File: config.mk
export PLATFORM = ihp-sg13g2
export DESIGN_NAME = c7bcsr_timer_ctrl
export DESIGN_NICKNAME = d
export VERILOG_FILES = /design/src/rtl/c7bcsr_timer_ctrl.sv
export SDC_FILE = /design/constraint.sdc
export NUM_CORES = 1
export LEC_CHECK = 0
export BUFFER_PORTS_ARGS = -buffer_cell sg13g2_buf_2
export CORE_ASPECT_RATIO = 0.7
export CORE_MARGIN = 30
export CORE_UTILIZATION = 35
export CTS_CLUSTER_SIZE = 8
export DETAILED_ROUTE_END_ITERATION = 12
export PLACE_DENSITY = 0.76
export SLEW_MARGIN = 10
export SYNTH_ARGS = -nofsm -noshare
export SYNTH_HDL_FRONTEND = slang
export SYNTH_SLANG_ARGS = --single-unit
File: constraint.sdc
create_clock -name clk -period 0.8 [get_ports clk]
set_input_delay 0 -clock clk [delete_from_list [all_inputs] [get_ports clk]]
set_output_delay 0 -clock clk [all_outputs]
set_load 0.005 [all_outputs]
File: src/rtl/c7bcsr_timer_ctrl.sv
// Timer control/status block: TCFG register, timer sequencing FSM, pending latch.
// Optional expiry counter enabled by defining C7BCSR_TIMER_EXPCNT_EN.
module c7bcsr_timer_ctrl #(
  parameter int TW = 30
) (
  input  logic          clk,
  input  logic          resetn,
  input  logic          tcfg_we,
  input  logic [TW+1:0] tcfg_wdata,
  input  logic          ticlr_we,
  input  logic          ticlr_wdata,
  output logic [TW+1:0] tcfg_q,
  output logic [TW-1:0] tval_q,
  output logic          ti_pending,
  output logic [7:0]    expcnt,
  output logic          tmr_init,
  output logic          tmr_en,
  output logic          tmr_periodic,
  output logic [TW-1:0] tmr_initval,
  input  logic [TW+1:0] tmr_timeval,
  input  logic          tmr_intr
);

  typedef enum logic [1:0] {
    S_OFF  = 2'd0,
    S_ARM  = 2'd1,
    S_RUN  = 2'd2,
    S_DONE = 2'd3
  } state_t;

  state_t state, state_nxt;
  logic   run_expire;
  logic   unused_timeval_lsbs;

  // The two low count bits are a sub-tick prescale and are not software visible.
  assign unused_timeval_lsbs = ^tmr_timeval[1:0];
  assign tval_q              = tmr_timeval[TW+1:2];
  assign tmr_periodic        = tcfg_q[1];
  assign tmr_initval         = tcfg_q[TW+1:2];
  assign run_expire          = (state == S_RUN) && tmr_intr;

  always_ff @(posedge clk or negedge resetn) begin
    if (!resetn) begin
      state <= S_OFF;
    end else begin
      state <= state_nxt;
    end
  end

  always_comb begin
    state_nxt = state;
    tmr_en    = 1'b0;
    tmr_init  = 1'b0;
    case (state)
      S_OFF:  state_nxt = S_OFF;
      S_ARM: begin
        tmr_en    = 1'b1;
        tmr_init  = 1'b1;
        state_nxt = S_RUN;
      end
      S_RUN: begin
        tmr_en = 1'b1;
        if (tmr_intr && !tcfg_q[1]) begin
          state_nxt = S_DONE;
        end
      end
      S_DONE: state_nxt = S_DONE;
      default: state_nxt = S_OFF;
    endcase
    // A configuration write overrides whatever the sequencer was doing.
    if (tcfg_we) begin
      state_nxt = tcfg_wdata[0] ? S_ARM : S_OFF;
    end
  end

  always_ff @(posedge clk or negedge resetn) begin
    if (!resetn) begin
      tcfg_q <= '0;
    end else if (tcfg_we) begin
      tcfg_q <= tcfg_wdata;
    end
  end

  // An expiry in the same cycle as a software clear keeps the interrupt.
  always_ff @(posedge clk or negedge resetn) begin
    if (!resetn) begin
      ti_pending <= 1'b0;
    end else if (run_expire) begin
      ti_pending <= 1'b1;
    end else if (ticlr_we && ticlr_wdata) begin
      ti_pending <= 1'b0;
    end
  end

`ifdef C7BCSR_TIMER_EXPCNT_EN
  logic [7:0] expcnt_q;

  always_ff @(posedge clk or negedge resetn) begin
    if (!resetn) begin
      expcnt_q <= 8'd0;
    end else if (tcfg_we) begin
      expcnt_q <= 8'd0;
    end else if (run_expire && (expcnt_q != 8'hff)) begin
      expcnt_q <= expcnt_q + 8'd1;
    end
  end

  assign expcnt = expcnt_q;
`else
  assign expcnt = 8'd0;
`endif

endmodule
==> qor.yml <==
run_status:
  status: "completed"
synth:
  synth_top_area_share_pct: 55.04
  synth_cell_types: 15
  yosys.area.top_type: "dfrbpq_1"
  synth_area_per_cell_sq_um: 20.10
  ys_seq_elements: 35
  netlist_area_sq_um: 3115
  yosysSeqAreaShare_pct: 55.04
  yosys_warnings: 1
  ys_top_cells_by_area: "dfrbpq_1, buf_1, mux2_1"
  syn_inst: 155
clocking:
  cts_tree: "done"
  cts_setup_buffers: 0
  hold_buffers: 33
  cts_sinks: 35
  numCtsBuffers: 9
  h-tree-depth: 3
  clockRootBuffer: "buf_4"
  cts.path.max_buffers: 2
  clk_pin_slew_ns: 0.04
  clkLatencyLatePin_ns: 0.22
  cts.repair.resized: 0
timing:
  fin_skew_ns: 0.001507
  slew_viol_final: 0
  fmax_mhz: 1491
  rsz0062_at_grt: "no"
  tns_ns: 0
  setup_viol: 0
  slew_headroom_pct: 91.22
  hold_viol_final: 0
  hold_ws_ns: 0.000003902
  min_period_ns: 0.6705
  drv_fanout: 0
  min_period_over_period_pct: 83.81
  tightest_slew_ns: 0.2201
power:
  switchingPower_w: 0.0007443
  ir_drop_v: 0.006022
  power_frac_comb_pct: 16.5
  power.leakage_nw: 301.6
  power_frac_clock_pct: 20.3
  power_density_nw_per_um2: 964.1
  netSwitchingFraction_pct: 18.01
  p_int_w: 0.003389
  pwr-share-seq_pct: 63.2
critical_path:
  worst-r2r-cell-count: 2
  cp-end-kind: "primary output"
  path_max_fanout: 5
  arrival_ns: 0.67
  crit_type: "reg -> out"
  worst_ep_required_time_ns: 0.80
  cp-start-kind: "flip-flop"
cells_and_area:
  n_antenna_cell: 0
  drive_gt1_share_pct: 47.45
  nets: 322
  area_growth_pct: 37.62
die:
  rows: 20
  die_x_um: 172.8
  start_util_pct: 36.69
  die_h_um: 138.9
  ios: 174
  die_area_sq_um: 24000
  core-area_sq_um: 8491
  tap_cells: 0
routing:
  routed_wl_mm: 9.018
  route.detailed.drc: 0
  firstDrtPassIters: 3
  vias: 1240
  drt-initial-drc-count: 56
  via_per_inst: 4.863
  wl_per_cell_um: 35.36
  antenna_left: 0
global_routing:
  grt_pass1_vias: 1451
  grtUsageTotal_pct: 5.084
  grt_max_degree: 9
  antenna_found_initial: 0
  grt_pass1_wl_mm: 12.43
  gr-total-overflow: 0
min_path:
  min_path_cells: 0
  min_path_type: "in -> out"
placement:
  port_buffers: 103
  dp_hpwl_mm: 6.909
  place.gp.congestion: 0.6145
run:
  maxCapViolations: 0
cell type report:
cell class | count | area [sq um]
multi-input combinational | 42 | 689.5
clock buffer | 9 | 130.6
inverter | 4 | 21.77
clock inverter | 5 | 27.22
sequential | 35 | 1715
tie | 8 | 58.06
fill | 470 | 4204
timing repair buffer | 152 | 1646
Yosys cell counts (all sizes together):
master and instances:
and2 1, a21oi 1, mux2 32, a221oi 1
buf 73, nand3b 1, nand2b 1, inv 4
dfrbpq 35, o21ai 1, nor2 3, xor2 1
tielo 1
metrics by stage:
stage	power, W	cell area (sq um)	utilization [%]	std cells	worst slack (ns)
floorplan	0.002923	3166	-	162	0.3026
global placement	0.003204	3591	42.29	208	0.1225
detailed placement	0.003217	3591	42.29	208	0.1055
CTS	0.004168	4287	50.49	255	0.1027
global route	0.004314	4287	50.49	255	0.06739
finish	0.004133	4287	50.49	255	0.1295
sequential cells by signal (all words and copies together), names as in the netlist:
| register | cells |
|---|---|
| tcfg_q | 32 |
| ti_pending | 1 |
| state | 2 |
kinds of logic after synthesis:
logic type / Yosys count / share of synthesized area (%)
compound gates: 3 / 1.048
flops: 35 / 55.04
mux: 32 / 18.93
simple gates: 6 / 1.689
buf+inv: 77 / 22.60
other cells: 1 / 0.2330
xor+xnor: 1 / 0.4659
cell usage in the layout (no fill, tap or decap), types with 5 or more instances in the layout:
master / synthesis / layout
dlygate4sd3_1: 0 / 33
mux2_1: 27 / 27
buf_2: 0 / 103
inv_1: 4 / 9
buf_4: 0 / 10
dfrbpq_1: 35 / 35
buf_1: 69 / 12
mux2_2: 5 / 5
tielo: 1 / 8
critical path: stages (launching register included):
cell and delay (ns):
dfrbpq_1 0.23, xor2_1 0.12, buf_2 0.10
layer usage:
metal   track usage, %  wire length (um)  vias to the layer above
Metal4          0.1474                56                        0
Metal2           11.18              4485                      569
Metal5               0                 0                        -
Metal3           9.176              4476                       18
Metal1               -                 -                      653
worst paths after layout:
kind                                 startpoint         end  slack, ns
worst min register to register       ti_pending  ti_pending       0.31
worst min-delay path            tmr_timeval[22]  tval_q[20]   0.000004
min in group asynchronous                resetn  tcfg_q[11]       0.03
max in group asynchronous                resetn  tcfg_q[13]       0.48
worst max-delay path                   state[1]      tmr_en       0.13
worst max register to register         state[0]    state[0]       0.22
power by group through the flow:
stage                     Combinational [W]  Clock [W]  Sequential [W]
final                              0.000682   0.000838         0.00261
after global routing               0.000737   0.000947         0.00263
after CTS                          0.000685   0.000869         0.00261
after detailed placement           0.000583          0         0.00263
after global placement             0.000574          0         0.00263
after floorplan                    0.000306          0         0.00262
Note: power is estimated with default switching activity, not from simulation.
